**src/rtl/mxrv_if_fetch_pkg.sv**
```systemverilog
// mxrv_if_fetch_pkg: fetch-path constants and helpers that decode and the bus adapter also use
package mxrv_if_fetch_pkg;
   localparam int ADDR_W_DEF   = 32;
   localparam int DATA_W_DEF   = 32;
   localparam int RESET_PC_DEF = 0;
   function automatic int fetch_step(input int data_w);
      return data_w / 8;
   endfunction
   // FIFO entry layout, MSB first: {pc, instruction word, error flag}
   function automatic int entry_w(input int addr_w, input int data_w);
      return addr_w + data_w + 1;
   endfunction
endpackage

```
**src/rtl/mxrv_if_fetch_if.sv**
```systemverilog
// mxrv_if_fetch_if: control, instruction-bus and decode-side signals of the fetch unit
interface mxrv_if_fetch_if
   import mxrv_if_fetch_pkg::*;
#(
   parameter int ADDR_W = ADDR_W_DEF,
   parameter int DATA_W = DATA_W_DEF
);
   logic              hold_i;
   logic              jump_en_i;
   logic [ADDR_W-1:0] jump_addr_i;
   logic              req_valid_o;
   logic [ADDR_W-1:0] req_addr_o;
   logic              req_ready_i;
   logic              rsp_valid_i;
   logic [DATA_W-1:0] rsp_data_i;
   logic              rsp_err_i;
   logic              inst_valid_o;
   logic [DATA_W-1:0] inst_o;
   logic [ADDR_W-1:0] inst_pc_o;
   logic              inst_err_o;
   logic              inst_ready_i;
   modport master (
      input  hold_i, jump_en_i, jump_addr_i, req_ready_i, rsp_valid_i, rsp_data_i, rsp_err_i, inst_ready_i,
      output req_valid_o, req_addr_o, inst_valid_o, inst_o, inst_pc_o, inst_err_o
   );
   modport slave (
      output hold_i, jump_en_i, jump_addr_i, req_ready_i, rsp_valid_i, rsp_data_i, rsp_err_i, inst_ready_i,
      input  req_valid_o, req_addr_o, inst_valid_o, inst_o, inst_pc_o, inst_err_o
   );
endinterface

```
**src/rtl/mxrv_if_fifo.sv**
```systemverilog
// mxrv_if_fifo: small synchronous FIFO, flush dominant, head reads as zero when empty
module mxrv_if_fifo #(
   parameter int WIDTH = 8,
   parameter int DEPTH = 2
) (
   input  logic                       clk,
   input  logic                       rst,
   input  logic                       push,
   input  logic                       pop,
   input  logic                       flush,
   input  logic [WIDTH-1:0]           din,
   output logic [WIDTH-1:0]           dout,
   output logic                       full,
   output logic                       empty,
   output logic [$clog2(DEPTH+1)-1:0] count
);
   localparam int AW = $clog2(DEPTH);
   localparam int CW = $clog2(DEPTH + 1);
   logic [WIDTH-1:0] mem [DEPTH];
   logic [AW-1:0]    wr, rd;
   logic             do_push, do_pop;
   assign full    = count == CW'(DEPTH);
   assign empty   = count == '0;
   assign do_push = push & !full & !flush;
   assign do_pop  = pop & !empty & !flush;
   assign dout    = empty ? '0 : mem[rd];
   always_ff @(posedge clk or posedge rst)
      if (rst) begin
         wr    <= '0;
         rd    <= '0;
         count <= '0;
      end else if (flush) begin
         wr    <= '0;
         rd    <= '0;
         count <= '0;
      end else begin
         wr    <= do_push ? wr + 1'b1 : wr;
         rd    <= do_pop ? rd + 1'b1 : rd;
         count <= count + CW'(do_push) - CW'(do_pop);
      end
   always_ff @(posedge clk)
      if (do_push) mem[wr] <= din;
endmodule

```
**src/rtl/mxrv_if_fetch.sv**
```systemverilog
// mxrv_if_fetch: PC owner issuing in-order word fetches, buffering responses toward decode
module mxrv_if_fetch
   import mxrv_if_fetch_pkg::*;
#(
   parameter int                ADDR_W     = ADDR_W_DEF,
   parameter int                DATA_W     = DATA_W_DEF,
   parameter int                FIFO_DEPTH = 2,
   parameter int                MAX_OUTST  = 2,
   parameter logic [ADDR_W-1:0] RESET_PC   = ADDR_W'(RESET_PC_DEF)
) (
   input logic            clk,
   input logic            rst,
   mxrv_if_fetch_if.master bus
);
   localparam logic [ADDR_W-1:0] STEP = ADDR_W'(fetch_step(DATA_W));
   localparam int EW = entry_w(ADDR_W, DATA_W);
   localparam int OW = $clog2(MAX_OUTST + 1);
   localparam int CW = $clog2(FIFO_DEPTH + 1);
   logic [ADDR_W-1:0] pc, rsp_pc, jump_pc;
   logic [OW-1:0]     outst, outst_next, discard;
   logic [CW-1:0]     count;
   logic [EW-1:0]     head;
   logic              full, empty, accept, push;
   assign jump_pc = bus.jump_addr_i & ~(STEP - 1'b1);
   // credit covers both in-flight requests and buffered entries, so a landing response always fits
   assign bus.req_valid_o = !rst && !bus.hold_i && !bus.jump_en_i && (discard == '0)
                            && (int'(outst) < MAX_OUTST) && (int'(outst) + int'(count) < FIFO_DEPTH);
   assign bus.req_addr_o  = pc;
   assign accept     = bus.req_valid_o & bus.req_ready_i;
   assign push       = bus.rsp_valid_i & (discard == '0) & !bus.jump_en_i;
   assign outst_next = outst + OW'(accept) - OW'(bus.rsp_valid_i);
   always_ff @(posedge clk or posedge rst)
      if (rst) begin
         pc      <= RESET_PC;
         rsp_pc  <= RESET_PC;
         outst   <= '0;
         discard <= '0;
      end else begin
         outst   <= outst_next;
         pc      <= bus.jump_en_i ? jump_pc : accept ? pc + STEP : pc;
         rsp_pc  <= bus.jump_en_i ? jump_pc : push ? rsp_pc + STEP : rsp_pc;
         discard <= bus.jump_en_i ? outst_next : (bus.rsp_valid_i && discard != '0) ? discard - 1'b1 : discard;
      end
   mxrv_if_fifo #(.WIDTH(EW), .DEPTH(FIFO_DEPTH)) u_fifo (
      .clk   (clk),
      .rst   (rst),
      .push  (push),
      .pop   (bus.inst_valid_o & bus.inst_ready_i),
      .flush (bus.jump_en_i),
      .din   ({rsp_pc, bus.rsp_data_i, bus.rsp_err_i}),
      .dout  (head),
      .full  (full),
      .empty (empty),
      .count (count)
   );
   assign bus.inst_valid_o = !empty;
   assign {bus.inst_pc_o, bus.inst_o, bus.inst_err_o} = head;
   a_no_overflow: assert property (@(posedge clk) disable iff (rst)
      !(bus.rsp_valid_i && discard == '0 && full));
endmodule

```
**src/flat_wrapper.sv**
```systemverilog
// flat-port wrapper written by rule: the top's interface ports become plain ports
module mxrv_if_fetch_flat import mxrv_if_fetch_pkg::*;
#(
   parameter int                ADDR_W     = ADDR_W_DEF,
   parameter int                DATA_W     = DATA_W_DEF,
   parameter int                FIFO_DEPTH = 2,
   parameter int                MAX_OUTST  = 2,
   parameter logic [ADDR_W-1:0] RESET_PC   = ADDR_W'(RESET_PC_DEF)
)
  (clk, rst, bus_hold_i, bus_jump_en_i, bus_jump_addr_i, bus_req_ready_i, bus_rsp_valid_i, bus_rsp_data_i, bus_rsp_err_i, bus_inst_ready_i, bus_req_valid_o, bus_req_addr_o, bus_inst_valid_o, bus_inst_o, bus_inst_pc_o, bus_inst_err_o);
  mxrv_if_fetch_if #(.ADDR_W(ADDR_W), .DATA_W(DATA_W)) bus_i ();
  input logic clk;
  input logic rst;
  input wire logic [$bits(bus_i.hold_i)-1:0] bus_hold_i;
  input wire logic [$bits(bus_i.jump_en_i)-1:0] bus_jump_en_i;
  input wire logic [$bits(bus_i.jump_addr_i)-1:0] bus_jump_addr_i;
  input wire logic [$bits(bus_i.req_ready_i)-1:0] bus_req_ready_i;
  input wire logic [$bits(bus_i.rsp_valid_i)-1:0] bus_rsp_valid_i;
  input wire logic [$bits(bus_i.rsp_data_i)-1:0] bus_rsp_data_i;
  input wire logic [$bits(bus_i.rsp_err_i)-1:0] bus_rsp_err_i;
  input wire logic [$bits(bus_i.inst_ready_i)-1:0] bus_inst_ready_i;
  output wire logic [$bits(bus_i.req_valid_o)-1:0] bus_req_valid_o;
  output wire logic [$bits(bus_i.req_addr_o)-1:0] bus_req_addr_o;
  output wire logic [$bits(bus_i.inst_valid_o)-1:0] bus_inst_valid_o;
  output wire logic [$bits(bus_i.inst_o)-1:0] bus_inst_o;
  output wire logic [$bits(bus_i.inst_pc_o)-1:0] bus_inst_pc_o;
  output wire logic [$bits(bus_i.inst_err_o)-1:0] bus_inst_err_o;
  assign bus_i.hold_i = bus_hold_i;
  assign bus_i.jump_en_i = bus_jump_en_i;
  assign bus_i.jump_addr_i = bus_jump_addr_i;
  assign bus_i.req_ready_i = bus_req_ready_i;
  assign bus_i.rsp_valid_i = bus_rsp_valid_i;
  assign bus_i.rsp_data_i = bus_rsp_data_i;
  assign bus_i.rsp_err_i = bus_rsp_err_i;
  assign bus_i.inst_ready_i = bus_inst_ready_i;
  assign bus_req_valid_o = bus_i.req_valid_o;
  assign bus_req_addr_o = bus_i.req_addr_o;
  assign bus_inst_valid_o = bus_i.inst_valid_o;
  assign bus_inst_o = bus_i.inst_o;
  assign bus_inst_pc_o = bus_i.inst_pc_o;
  assign bus_inst_err_o = bus_i.inst_err_o;
  mxrv_if_fetch #(.ADDR_W(ADDR_W), .DATA_W(DATA_W), .FIFO_DEPTH(FIFO_DEPTH), .MAX_OUTST(MAX_OUTST), .RESET_PC(RESET_PC)) u_core (.clk(clk), .rst(rst), .bus(bus_i));
endmodule
```
**config.mk**
```make
export PLATFORM = asap7
export DESIGN_NAME = mxrv_if_fetch_flat
export DESIGN_NICKNAME = d
export VERILOG_FILES = /design/src/rtl/mxrv_if_fetch_pkg.sv /design/src/rtl/mxrv_if_fetch_if.sv /design/src/rtl/mxrv_if_fifo.sv /design/src/rtl/mxrv_if_fetch.sv /design/src/flat_wrapper.sv
export SDC_FILE = /design/constraint.sdc
export NUM_CORES = 1
export LEC_CHECK = 0
export BUFFER_PORTS_ARGS = -buffer_cell BUFx2_ASAP7_75t_R
export CAP_MARGIN = 20
export CORE_MARGIN = 1.2
export CORE_UTILIZATION = 50
export CORNER = TC
export DETAILED_ROUTE_END_ITERATION = 10
export GPL_ROUTABILITY_DRIVEN = 0
export PLACE_DENSITY = 0.76
export SLEW_MARGIN = 20
export SYNTH_ARGS = -nofsm -noshare
export SYNTH_HDL_FRONTEND = slang
export SYNTH_SLANG_ARGS = --single-unit
```
**constraint.sdc**
```tcl
# times in ps, capacitances in fF
create_clock -name clk -period 300 [get_ports clk]
set_clock_uncertainty 10 [all_clocks]
set_input_delay 15 -clock clk [delete_from_list [all_inputs] [get_ports clk]]
set_output_delay 15 -clock clk [all_outputs]
set_load 3 [all_outputs]
```
Word level (Yosys, flattened, before mapping). Memories as Yosys holds them, arrays and structs flattened. Index checks and enable logic that the tools add are counted.

Bits in registers: 72. RAM bits: 130. Logic and storage cells: 62. Memories kept: 1.

Memory list: u_core.u_fifo.mem (depth 2, bits a word 65, read ports 1, clocked after memory_dff 0, write ports 1, line mxrv_if_fifo.sv:19) `logic [WIDTH-1:0] mem [DEPTH];`.

$add $sub $neg: 10. $lt $le $gt $ge: 2. Equal/unequal tests: 1. Multiplexer cells: 14. Bitwise operators: 8. Reductions and logical operators: 19.

Operator list (count): 32-bit two-way mux (4); 65-bit two-way mux (1); 32-bit by 3-bit adder with 32-bit output, second input constant (2); 32-bit by 3-bit < comparator with 1-bit output, second input constant (1); 2-bit nonzero test (6); 1-bit AND (8); 1-bit logical AND (6); 1-bit two-way mux (6); 2-bit two-way mux (3); 1-bit logical NOT (5); 2-bit by 1-bit adder with 2-bit output (2); 2-bit logical NOT (2); 2-bit by 1-bit subtractor with 2-bit output (2); 2-bit by 2-bit adder with 3-bit output (1); 1-bit adder, second input constant (2); 2-bit equality test, second input constant (1); 2-bit < comparator, second input constant (1); 2-bit by 1-bit subtractor with 2-bit output, second input constant (1).

Longest topological paths before layout. Gate-level depths: netlist of the first run.

Depth after elaboration: 10. Mapped depth: 8.

Cells and area by module. A second synthesis of the first run with hierarchy kept.

Cell total of the unflattened synthesis: 1123. Area, all modules: 149.839 um^2.

By module, submodules not included: mxrv_if_fifo (times used 1, cells an instance 686, area each 90.381 um^2, sequential area each 39.424 um^2); mxrv_if_fetch (times used 1, cells an instance 437, area each 59.457 um^2, sequential area each 24.261 um^2).

Least setup slack after synthesis of the first run. Ideal clock, no wire load.

Path kind: register -> register. Start point: reg u_core.rsp_pc[11]. End point: reg u_core.rsp_pc[29]. Library setup time: 26.9 ps. Arrival: 303.9 ps. Path slack: -40.7 ps. Cell stages (with the launch flop): 7. Path buffers: 1. Cell sequence: DFFASRHQNx1 > OR5x1 > OR4x1 > BUFx3 > OR5x1 > XNOR2x1 > OAI21x1.

Cells in the longest elaborated chain, start to end: 3.

RTL lines: start, declared (line mxrv_if_fetch.sv:19) `logic [ADDR_W-1:0] pc, rsp_pc, jump_pc;`; start signal, assigned (line mxrv_if_fetch.sv:41) `rsp_pc <= bus.jump_en_i ? jump_pc : push ? rsp_pc + STEP : rsp_pc;`; 32-bit by 3-bit adder with 32-bit output (line mxrv_if_fetch.sv:41); 32-bit two-way mux (2 in series) (line mxrv_if_fetch.sv:41).

Every way passes these cells. The select of a mux whose other input is x is not followed. A chain may end at the register's enable or synchronous reset.

Worst setup path in the final report of the first run.
Start point: reg u_core.u_fifo.rd. End point: out bus_inst_o[15].

Cells in the longest elaborated chain, start to end: 2.

RTL lines: start, declared (line mxrv_if_fifo.sv:20) `logic [AW-1:0] wr, rd;`; start signal, assigned (line mxrv_if_fifo.sv:38) `rd <= do_pop ? rd + 1'b1 : rd;`; memory read 2 x 65 bit; 65-bit two-way mux (line mxrv_if_fifo.sv:26) `assign dout = empty ? '0 : mem[rd];`; end, declared (line flat_wrapper.sv:25) `output wire logic [$bits(bus_i.inst_o)-1:0] bus_inst_o;`.

Every way passes these cells.

==> impl_metrics.json, run 1 <==
{
  "run_status": "finished with violations",
  "violations": "negative setup slack",
  "clk_latency_ps": 87,
  "track_usage_pct": 11.7,
  "synth-simple-area-share_pct": 22.0,
  "criticalPathCategory": "flip-flop to primary output",
  "tns_ps": -1707,
  "placed_cells": 1418,
  "final_max_slew_viol_count": 0,
  "yosysSeqAreaShare_pct": 44.5,
  "dpl-instance-area_um2": 162,
  "drt_wl_total_mm": 3.71,
  "synth_comb_area_leader": "compound AO/OA/AOI/OAI gates",
  "hold_class": "input port to flip-flop",
  "vias": 12200,
  "final_area_um2": 200,
  "start_util_pct": 51.1,
  "syn_area_um2": 141,
  "clk_pin_slew_ps": 19,
  "synth-compound-area-share_pct": 22.7,
  "n_antenna_cell": 0,
  "cts_buffer_depth": 2,
  "ir_worst_vdd_mv": 9.92,
  "globalRoutem3Util_pct": 24.7,
  "finalSetupViolCount": 121,
  "grt_pass1_wl_mm": 5.58,
  "finalHoldViolations": 0,
  "timing.final.ws_setup_ps": -30.6,
  "vias_per_cell": 6.98,
  "gr-total-overflow": 0,
  "fin_cells": 1754,
  "ant_nets": 0,
  "p_seq_share_pct": 42.7,
  "grt.busiest_layer": "M2",
  "dieArea_um2": 367,
  "layout_common_cells": "361 x BUFx2, 126 x AO21x1, 126 x DFFHQNx1, 104 x INVx1, 99 x NAND2x1",
  "hold_ws_ps": 5.41,
  "drc": 0,
  "p_leak_uw": 0.191,
  "synthCells": 1054,
  "dr.pass1.iters": 4,
  "power_frac_comb_pct": 38.0,
  "maxCapViolCount": 0,
  "cts_tree": "done",
  "worstSetupEndpointType": "primary output",
  "ff2ff_path_depth": 6,
  "max_slew_margin_pct": 66.4,
  "pwr_density_cell_nw_per_um2": 15500,
  "fin_crit_ps": 331,
  "ys_types": 34,
  "crit_path_max_fanout": 41,
  "crit_path_start_kind": "flip-flop",
  "num_io_pins": 171,
  "rsz0062_at_grt": "true",
  "synthAdderAreaFrac_pct": 0,
  "die_w_um": 19.2,
  "worstHoldPathCells": 7,
  "switching_share_pct": 32.9,
  "cts-root-buf": "BUFx4",
  "required_ps": 275,
  "ctsHtreeMaxLevel": 4,
  "gr-usage-m2_pct": 26.4,
  "clkPwrFrac_pct": 19.3,
  "hpwlAfterDp_mm": 2.03,
  "yosysWarnings": 1,
  "cts_num_sinks": 194,
  "grt_max_degree": 68,
  "core_area_um2": 275,
  "reg2reg_setup_slack_ps": -19,
  "routedWlPerCell_um": 2.11,
  "areaGrowthSynthToFinish_pct": 42.3,
  "synth-seq-cells": 194,
  "drt_iter0_markers": 290,
  "layout_commonest_cell": "BUFx2",
  "fmax_ghz": 3.02,
  "synthXorXnorAreaFrac_pct": 3.21,
  "syn_avg_cell_area_um2": 0.133,
  "grt_pass1_vias": 11100,
  "tightest_slew_ps": 108,
  "p_int_uw": 2080,
  "fin_crit_sh_pct": 110,
  "m4_usage_pct": 3.36,
  "final_layout_size_suffix_gt1_share_pct": 51.1,
  "rows": 61,
  "dieHeight_um": 19.2,
  "fin_nets": 1691,
  "worstPathArrival_ps": 306,
  "numCtsBuffers": 17,
  "p_sw_uw": 1020,
  "io_buffers": 164
}
-- sequential cells by signal (all words and copies together) (netlist names) --
register               flops
u_core.rsp_pc             30
u_core.bus.req_addr_o     30
u_core.u_fifo.wr           1
u_core.u_fifo.rd           1
u_core.outst               2
u_core.u_fifo.count        2
u_core.u_fifo.mem        126
u_core.discard             2
-- metal layers --
metal	wire length [um]	vias to the layer above
M3	1900	945
M6	0	0
M4	434	83
M7	0	-
M5	78	0
M2	1290	6590
M1	-	4625
-- cell usage after synthesis, drive strengths merged --
cell type / n / share of area (%)
AND2: 91 / 5.7
AND3: 10 / 0.62
AND4: 10 / 0.73
AND5: 6 / 0.50
AO21: 127 / 7.9
AO211: 1 / 0.17
AO22: 1 / 0.093
AO221: 11 / 1.1
AO32: 12 / 1.0
AOI21: 32 / 2.7
AOI211: 1 / 0.12
BUF: 81 / 4.2
DFFASRHQN: 68 / 18
DFFHQN: 126 / 26
INV: 106 / 3.3
NAND2: 102 / 6.3
NAND3: 2 / 0.23
NOR2: 44 / 2.7
NOR3: 4 / 0.46
OA21: 35 / 2.5
OA211: 67 / 5.6
OAI21: 17 / 1.4
OAI22: 1 / 0.10
OR2: 8 / 0.50
OR3: 30 / 1.9
OR4: 19 / 1.4
OR5: 12 / 1.0
TIEHI: 1 / 0.031
TIELO: 1 / 0.031
XNOR2: 9 / 1.0
XOR2: 19 / 2.2
-- path summary, 6_finish.rpt --
check / startpoint / endpoint
worst min-delay path: bus_jump_addr_i[24] / u_core.rsp_pc[24]$_DFFE_PP0P_
worst max register to register: u_core.rsp_pc[11]$_DFFE_PP0P_ / u_core.rsp_pc[25]$_DFFE_PP0P_
max in group asynchronous: rst / u_core.rsp_pc[8]$_DFFE_PP0P_
worst max-delay path: u_core.u_fifo.rd$_DFFE_PP0P_ / bus_inst_o[15]
worst min register to register: u_core.u_fifo.mem[0][57]$_DFFE_PP_ / u_core.u_fifo.mem[0][57]$_DFFE_PP_
min in group asynchronous: rst / u_core.rsp_pc[11]$_DFFE_PP0P_
-- cell families after synthesis --
family	Yosys count
and+or+nand+nor	338
xor gates and xnor gates	28
other	2
buffers and inverters	187
AOI/OAI and AO/OA	305
DFF	194
-- layout make-up --
cell class	instances	area, um^2
clock inverters	14	2.80
inverters	106	4.68
fillers	1145	74.8
tie cells	72	3.15
flip-flops and latches	194	62.5
well taps	122	3.56
multi-input cells	676	69.4
clock buffers	18	3.51
repair buffers	552	50.3
-- critical path, cell delays in order (launching register included) --
cell	delay, ps
DFFASRHQNx1	62
BUFx6f	26
BUFx16f	24
NAND2x1	27
OA211x2	33
BUFx6f	20
-- power by group through the flow --
stage               clock, uW  combinational, uW  sequential (uW)
floorplan                   0                744             1350
finish                    598               1180             1330
global route              623               1230             1340
detailed placement          0                948             1350
CTS                       600               1100             1320
global placement            0                938             1350
-- through the flow --
step                      power (uW)  setup WS (ps)  util [%]
after global routing            3190          -40.3      72.8
after CTS                       3020          -19.5      70.9
after global placement          2290          -19.1      59.0
after detailed placement        2300          -21.5      59.0
final                           3100          -30.6      72.8
after floorplan                 2100          -34.0         -
-- what timing repair did --
action / 4_1_cts / 5_1_grt
gates resized for setup: 107 / 102
hold endpoints to repair: 157 / 1
hold buffers: 260 / 1
pin swaps: 41 / 17
setup endpoints to repair: 132 / 187
setup buffers: 18 / 8
cloned: 12 / 5
Power figures use the tool's default switching activity.
==> run 2: changes to the inputs <==
--- a/config.mk
+++ b/config.mk
@@ -17,3 +17,4 @@
 export SYNTH_ARGS = -nofsm -noshare
 export SYNTH_HDL_FRONTEND = slang
 export SYNTH_SLANG_ARGS = --single-unit
+export TNS_END_PERCENT = 5
==> constraint.sdc (replaced) <==
# times in ps, capacitances in fF
create_clock -name clk -period 290 [get_ports clk]
set_clock_uncertainty 10 [all_clocks]
set_input_delay 14.5 -clock clk [delete_from_list [all_inputs] [get_ports clk]]
set_output_delay 14.5 -clock clk [all_outputs]
set_load 3 [all_outputs]
==> impl_metrics.json, run 2 (same netlist as run 1, synthesis figures left out) <==
{
  "run_status": "finished with violations",
  "violations": "negative setup slack",
  "cts-root-buf": "BUFx4",
  "start_util_pct": 51.1,
  "top_register": "u_core.u_fifo.mem",
  "pre_cts_slack_ps": -34.9,
  "drc": 0,
  "routedWlPerCell_um": 2.02,
  "fmax_ghz": 3.09,
  "dieHeight_um": 19.2,
  "areaGrowthSynthToFinish_pct": 38.7,
  "clk_pin_slew_ps": 20,
  "fin_crit_ps": 324,
  "rows": 61,
  "p_sw_uw": 1020,
  "largest_register_ffs": 126,
  "hold_class": "input port to flip-flop",
  "dieArea_um2": 367,
  "final_layout_size_suffix_gt1_share_pct": 50.0,
  "multi_input_area_um2": 67.9,
  "numCtsBuffers": 17,
  "n_antenna_cell": 0,
  "timing.final.ws_setup_ps": -33.6,
  "crit_path_max_fanout": 52,
  "finalSetupViolCount": 125,
  "tightest_slew_ps": 113,
  "grt_max_degree": 68,
  "worstSetupEndpointType": "primary output",
  "cts_num_sinks": 194,
  "switching_share_pct": 31.7,
  "drt_wl_total_mm": 3.50,
  "finalHoldViolations": 0,
  "num_io_pins": 171,
  "pwr_density_cell_nw_per_um2": 16600,
  "die_w_um": 19.2,
  "maxCapViolCount": 0,
  "reg2reg_setup_slack_ps": -25,
  "totalPowerFinal_uw": 3230,
  "clkPwrFrac_pct": 21.4,
  "cts_tree": "done",
  "dr.pass1.iters": 4,
  "ctsHtreeMaxLevel": 4,
  "crit_path_start_kind": "flip-flop",
  "vias_per_cell": 6.85,
  "layout_commonest_cell": "BUFx2",
  "required_ps": 266,
  "cts_buffer_depth": 2,
  "max_slew_margin_pct": 64.8,
  "p_leak_uw": 0.181,
  "drt_iter0_markers": 275,
  "worstPathArrival_ps": 299,
  "layout_common_cells": "381 x BUFx2, 126 x AO21x1, 126 x DFFHQNx1, 104 x INVx1, 101 x NAND2x1",
  "ir_worst_vdd_mv": 10.9,
  "rsz0062_at_grt": "true",
  "hpwlAfterDp_mm": 2.02,
  "fin_nets": 1672,
  "fill_cells": 1160,
  "fin_crit_sh_pct": 112,
  "io_buffers": 164,
  "grt_pass1_wl_mm": 5.51,
  "core_area_um2": 275,
  "power_frac_comb_pct": 36.1,
  "final_max_slew_viol_count": 0,
  "track_usage_pct": 11.5,
  "clk_latency_ps": 87,
  "p_seq_share_pct": 42.4,
  "gr-total-overflow": 0,
  "grt_pass1_vias": 11000,
  "regArea_um2": 62.5,
  "criticalPathCategory": "flip-flop to primary output",
  "p_int_uw": 2210,
  "ant_nets": 0,
  "vias": 11900
}
==> run 2: worst max-delay path: stages, from the launching register on <==
cell         delay (ps)
DFFASRHQNx1          70
BUFx10               42
NAND2x1              29
OA211x2              30
BUFx2                24
==> run 2: power by group through the flow <==
stage / clock [uW] / sequential, uW / combinational, uW
after CTS: 693 / 1370 / 1150
final: 691 / 1370 / 1170
after global routing: 714 / 1380 / 1220
after detailed placement: 0 / 1390 / 993
after global placement: 0 / 1390 / 983
after floorplan: 0 / 1400 / 767
==> run 2: what timing repair did <==
item / 4_1_cts / 5_1_grt
pin swaps: 31 / 26
gates cloned: 6 / 0
setup endpoints to repair: 231 / 242
hold endpoints to repair: 157 / 0
setup buffers: 3 / 4
hold buffers: 260 / 0
gates resized for setup: 118 / 14
==> run 2: per-layer routing <==
layer	wire length [um]	track usage, %	vias up
M1	-	-	4582
M2	1220	26.4	6317
M3	1740	24.0	888
M4	457	3.22	92
M5	79	2.44	0
M6	0	0	0
M7	0	0	-
==> run 2: path summary, 6_finish.rpt <==
| path | from | endpoint | cells past startpoint |
|---|---|---|---|
| worst max-delay path | u_core.u_fifo.rd$_DFFE_PP0P_ | bus_inst_o[23] | 4 |
| worst min-delay path | bus_jump_addr_i[14] | u_core.bus.req_addr_o[14]$_DFFE_PP0P_ | 6 |
| worst max register to register | u_core.bus.req_addr_o[5]$_DFFE_PP0P_ | u_core.bus.req_addr_o[27]$_DFFE_PP0P_ | 5 |
| worst min register to register | u_core.u_fifo.mem[0][40]$_DFFE_PP_ | u_core.u_fifo.mem[0][40]$_DFFE_PP_ | 1 |
| max in group asynchronous | rst | u_core.bus.req_addr_o[16]$_DFFE_PP0P_ | 7 |
| min in group asynchronous | rst | u_core.bus.req_addr_o[2]$_DFFE_PP0P_ | 6 |
==> run 2: cell type report <==
cell class,instances,share of cell area [%]
Multi-Input combinational cell,671,34.8
Sequential cell,194,32.1
Timing Repair Buffer,538,24.0
Clock buffer,22,2.50
Inverter,106,2.40
Tap cell,122,1.83
Tie cell,72,1.62
Clock inverter,10,0.741
==> run 2: through the flow <==
step | TNS [ps] | hold slack [ps] | utilization [%] | cells | cell area [um^2]
after floorplan | -1752 | 11.6 | - | 1124 | 144
final | -1981 | 5.13 | 70.9 | 1735 | 195
after global routing | -3285 | 2.18 | 70.9 | 1735 | 195
after global placement | -733 | 30.7 | 59.4 | 1430 | 163
after CTS | -1959 | 2.56 | 70.5 | 1731 | 194
after detailed placement | -1338 | 30.8 | 59.4 | 1430 | 163
==> run 3: changes to the inputs <==
--- a/config.mk
+++ b/config.mk
@@ -12,7 +12,7 @@
 export CORNER = TC
 export DETAILED_ROUTE_END_ITERATION = 10
 export GPL_ROUTABILITY_DRIVEN = 0
-export PLACE_DENSITY = 0.76
+export PLACE_DENSITY = 0.75
 export SLEW_MARGIN = 20
 export SYNTH_ARGS = -nofsm -noshare
 export SYNTH_HDL_FRONTEND = slang
==> impl_metrics.json, run 3 (same netlist as run 1, synthesis figures left out) <==
{
  "path_delay_family": "buffers and inverters",
  "reg2reg_to": "u_core.bus.req_addr_o[27]$_DFFE_PP0P_",
  "top_register": "u_core.u_fifo.mem",
  "worst_path_largest_cell_delay_ps": 66,
  "finalHoldViolations": 0,
  "p_sw_uw": 1050,
  "pre_cts_slack_ps": -22.5,
  "vias": 11900,
  "track_usage_pct": 11.1,
  "ff2ff_path_depth": 5,
  "crit_path_max_fanout": 17,
  "cts_tree": "done",
  "n_antenna_cell": 0,
  "core_area_um2": 275,
  "ctsHtreeMaxLevel": 4,
  "drc": 0,
  "dieArea_um2": 367,
  "violations": "negative setup slack",
  "gr-total-overflow": 0,
  "totalPowerFinal_uw": 3280,
  "worstPathArrival_ps": 302,
  "clk_latency_ps": 88,
  "layout_commonest_cell": "BUFx2",
  "tns_ps": -3117,
  "vias_per_cell": 6.85,
  "num_io_pins": 171,
  "wl_m2_mm": 1.26,
  "dr_wl_m3_mm": 1.76,
  "clk_pin_slew_ps": 21,
  "grt_pass1_vias": 11100,
  "max_slew_margin_pct": 70.6,
  "hpwlAfterDp_mm": 2.07,
  "drt_wl_total_mm": 3.53,
  "hold_class": "input port to flip-flop",
  "pwr_density_cell_nw_per_um2": 16600,
  "crit_buf_inv": 4,
  "final_layout_size_suffix_gt1_share_pct": 50.4,
  "clkPwrFrac_pct": 20.7,
  "reg2reg_setup_slack_ps": -28,
  "finalSetupViolCount": 188,
  "criticalPathCategory": "flip-flop to primary output",
  "numCtsBuffers": 17,
  "cts_num_sinks": 194,
  "rsz0062_at_grt": "true",
  "crit_start": "u_core.u_fifo.count[0]$_DFF_PP0_",
  "grt_pass1_wl_mm": 5.37,
  "crit_path_start_kind": "flip-flop",
  "ant_nets": 0,
  "cts_buffer_depth": 2,
  "io_buffers": 164,
  "fin_crit_ps": 326,
  "worstSetupEndpointType": "primary output",
  "dr.pass1.iters": 4,
  "p_seq_share_pct": 41.7,
  "power_frac_comb_pct": 37.5,
  "drt_iter0_markers": 314,
  "routedWlPerCell_um": 2.03,
  "largest_register_ffs": 126,
  "final_max_slew_viol_count": 0,
  "worstHoldStart": "bus_jump_addr_i[4]",
  "endpoint": "bus_inst_o[11]",
  "tightest_slew_ps": 94.1,
  "maxCapViolCount": 0,
  "timing.final.ws_setup_ps": -36.1,
  "switching_share_pct": 31.9,
  "top_layer": "M5",
  "ir_worst_vdd_mv": 9.99,
  "fin_nets": 1679,
  "p_leak_uw": 0.187,
  "areaGrowthSynthToFinish_pct": 40.7,
  "crit_top_cell": "BUFx6f",
  "crit_path_top_delay_cell": "DFFASRHQNx1",
  "layout_common_cells": "358 x BUFx2, 126 x AO21x1, 126 x DFFHQNx1, 104 x INVx1, 101 x NAND2x1",
  "path_cells": "BUFx6f > NAND2x2 > BUFx6f > BUFx12f > OA211x2 > BUFx6f",
  "run_status": "finished with violations",
  "path_depth": 6,
  "fmax_ghz": 3.07,
  "rows": 61,
  "die_w_um": 19.2,
  "required_ps": 266,
  "dieHeight_um": 19.2,
  "fin_crit_sh_pct": 112,
  "start_util_pct": 51.1,
  "grt_max_degree": 79,
  "wl_m4_um": 418,
  "r2r_start": "u_core.bus.req_addr_o[6]$_DFFE_PP0P_",
  "p_int_uw": 2230,
  "cts-root-buf": "BUFx4"
}
-- run 3: tightest hold or removal path: stages --
cell,delay (ps)
BUFx2,15
BUFx2,17
BUFx2,17
BUFx2,19
AO32x1,19
AO21x1,18
-- run 3: area by class of cell --
cell class	instances	area, um^2
clock buffer	21	4.48
fill	1203	77.1
clock inverter	11	2.25
timing repair buffer	545	49.3
tie	72	3.15
multi-input combinational	671	67.9
inverter	106	4.68
tap	122	3.56
sequential	194	62.5
-- run 3: power by group through the flow --
stage / Clock [uW] / Sequential (uW) / Combinational (uW)
floorplan: 0 / 1400 / 767
CTS: 683 / 1370 / 1120
global placement: 0 / 1390 / 990
detailed placement: 0 / 1390 / 1000
global route: 707 / 1380 / 1290
finish: 680 / 1370 / 1230
-- run 3: worst min-delay path by stage --
| stage | end | slack, ps | depth (start not counted) |
|---|---|---|---|
| finish | u_core.bus.req_addr_o[4]$_DFFE_PP0P_ | 5 | 6 |
| global route | u_core.rsp_pc[24]$_DFFE_PP0P_ | 1 | 7 |
| CTS | u_core.discard[1]$_DFFE_PP0P_ | 0.9 | 5 |
| detailed placement | u_core.u_fifo.mem[0][18]$_DFFE_PP_ | 31 | 2 |
| global placement | u_core.u_fifo.mem[0][23]$_DFFE_PP_ | 31 | 2 |
| floorplan | u_core.rsp_pc[18]$_DFFE_PP0P_ | 12 | 1 |
-- run 3: metrics by stage --
stage / cells / utilization, % / hold WS (ps) / area, um^2
after floorplan: 1124 / - / 11.6 / 144
after CTS: 1729 / 69.9 / 0.863 / 192
after detailed placement: 1436 / 59.6 / 30.8 / 164
final: 1742 / 72.0 / 5.34 / 198
after global placement: 1436 / 59.6 / 30.6 / 164
after global routing: 1742 / 72.0 / 1.36 / 198
-- run 3: per-layer routing --
layer	vias to the layer above	track usage, %
M2	6402	26.5
M7	-	0
M4	86	2.94
M5	0	2.14
M3	843	22.7
M1	4595	-
M6	0	0
-- run 3: repair_timing --
action,4_1_cts,5_1_grt
hold endpoints to repair,153,2
gates resized for setup,65,113
gates cloned,3,3
hold buffers,257,2
pin swaps,16,19
setup endpoints to repair,219,243
setup buffers,1,8
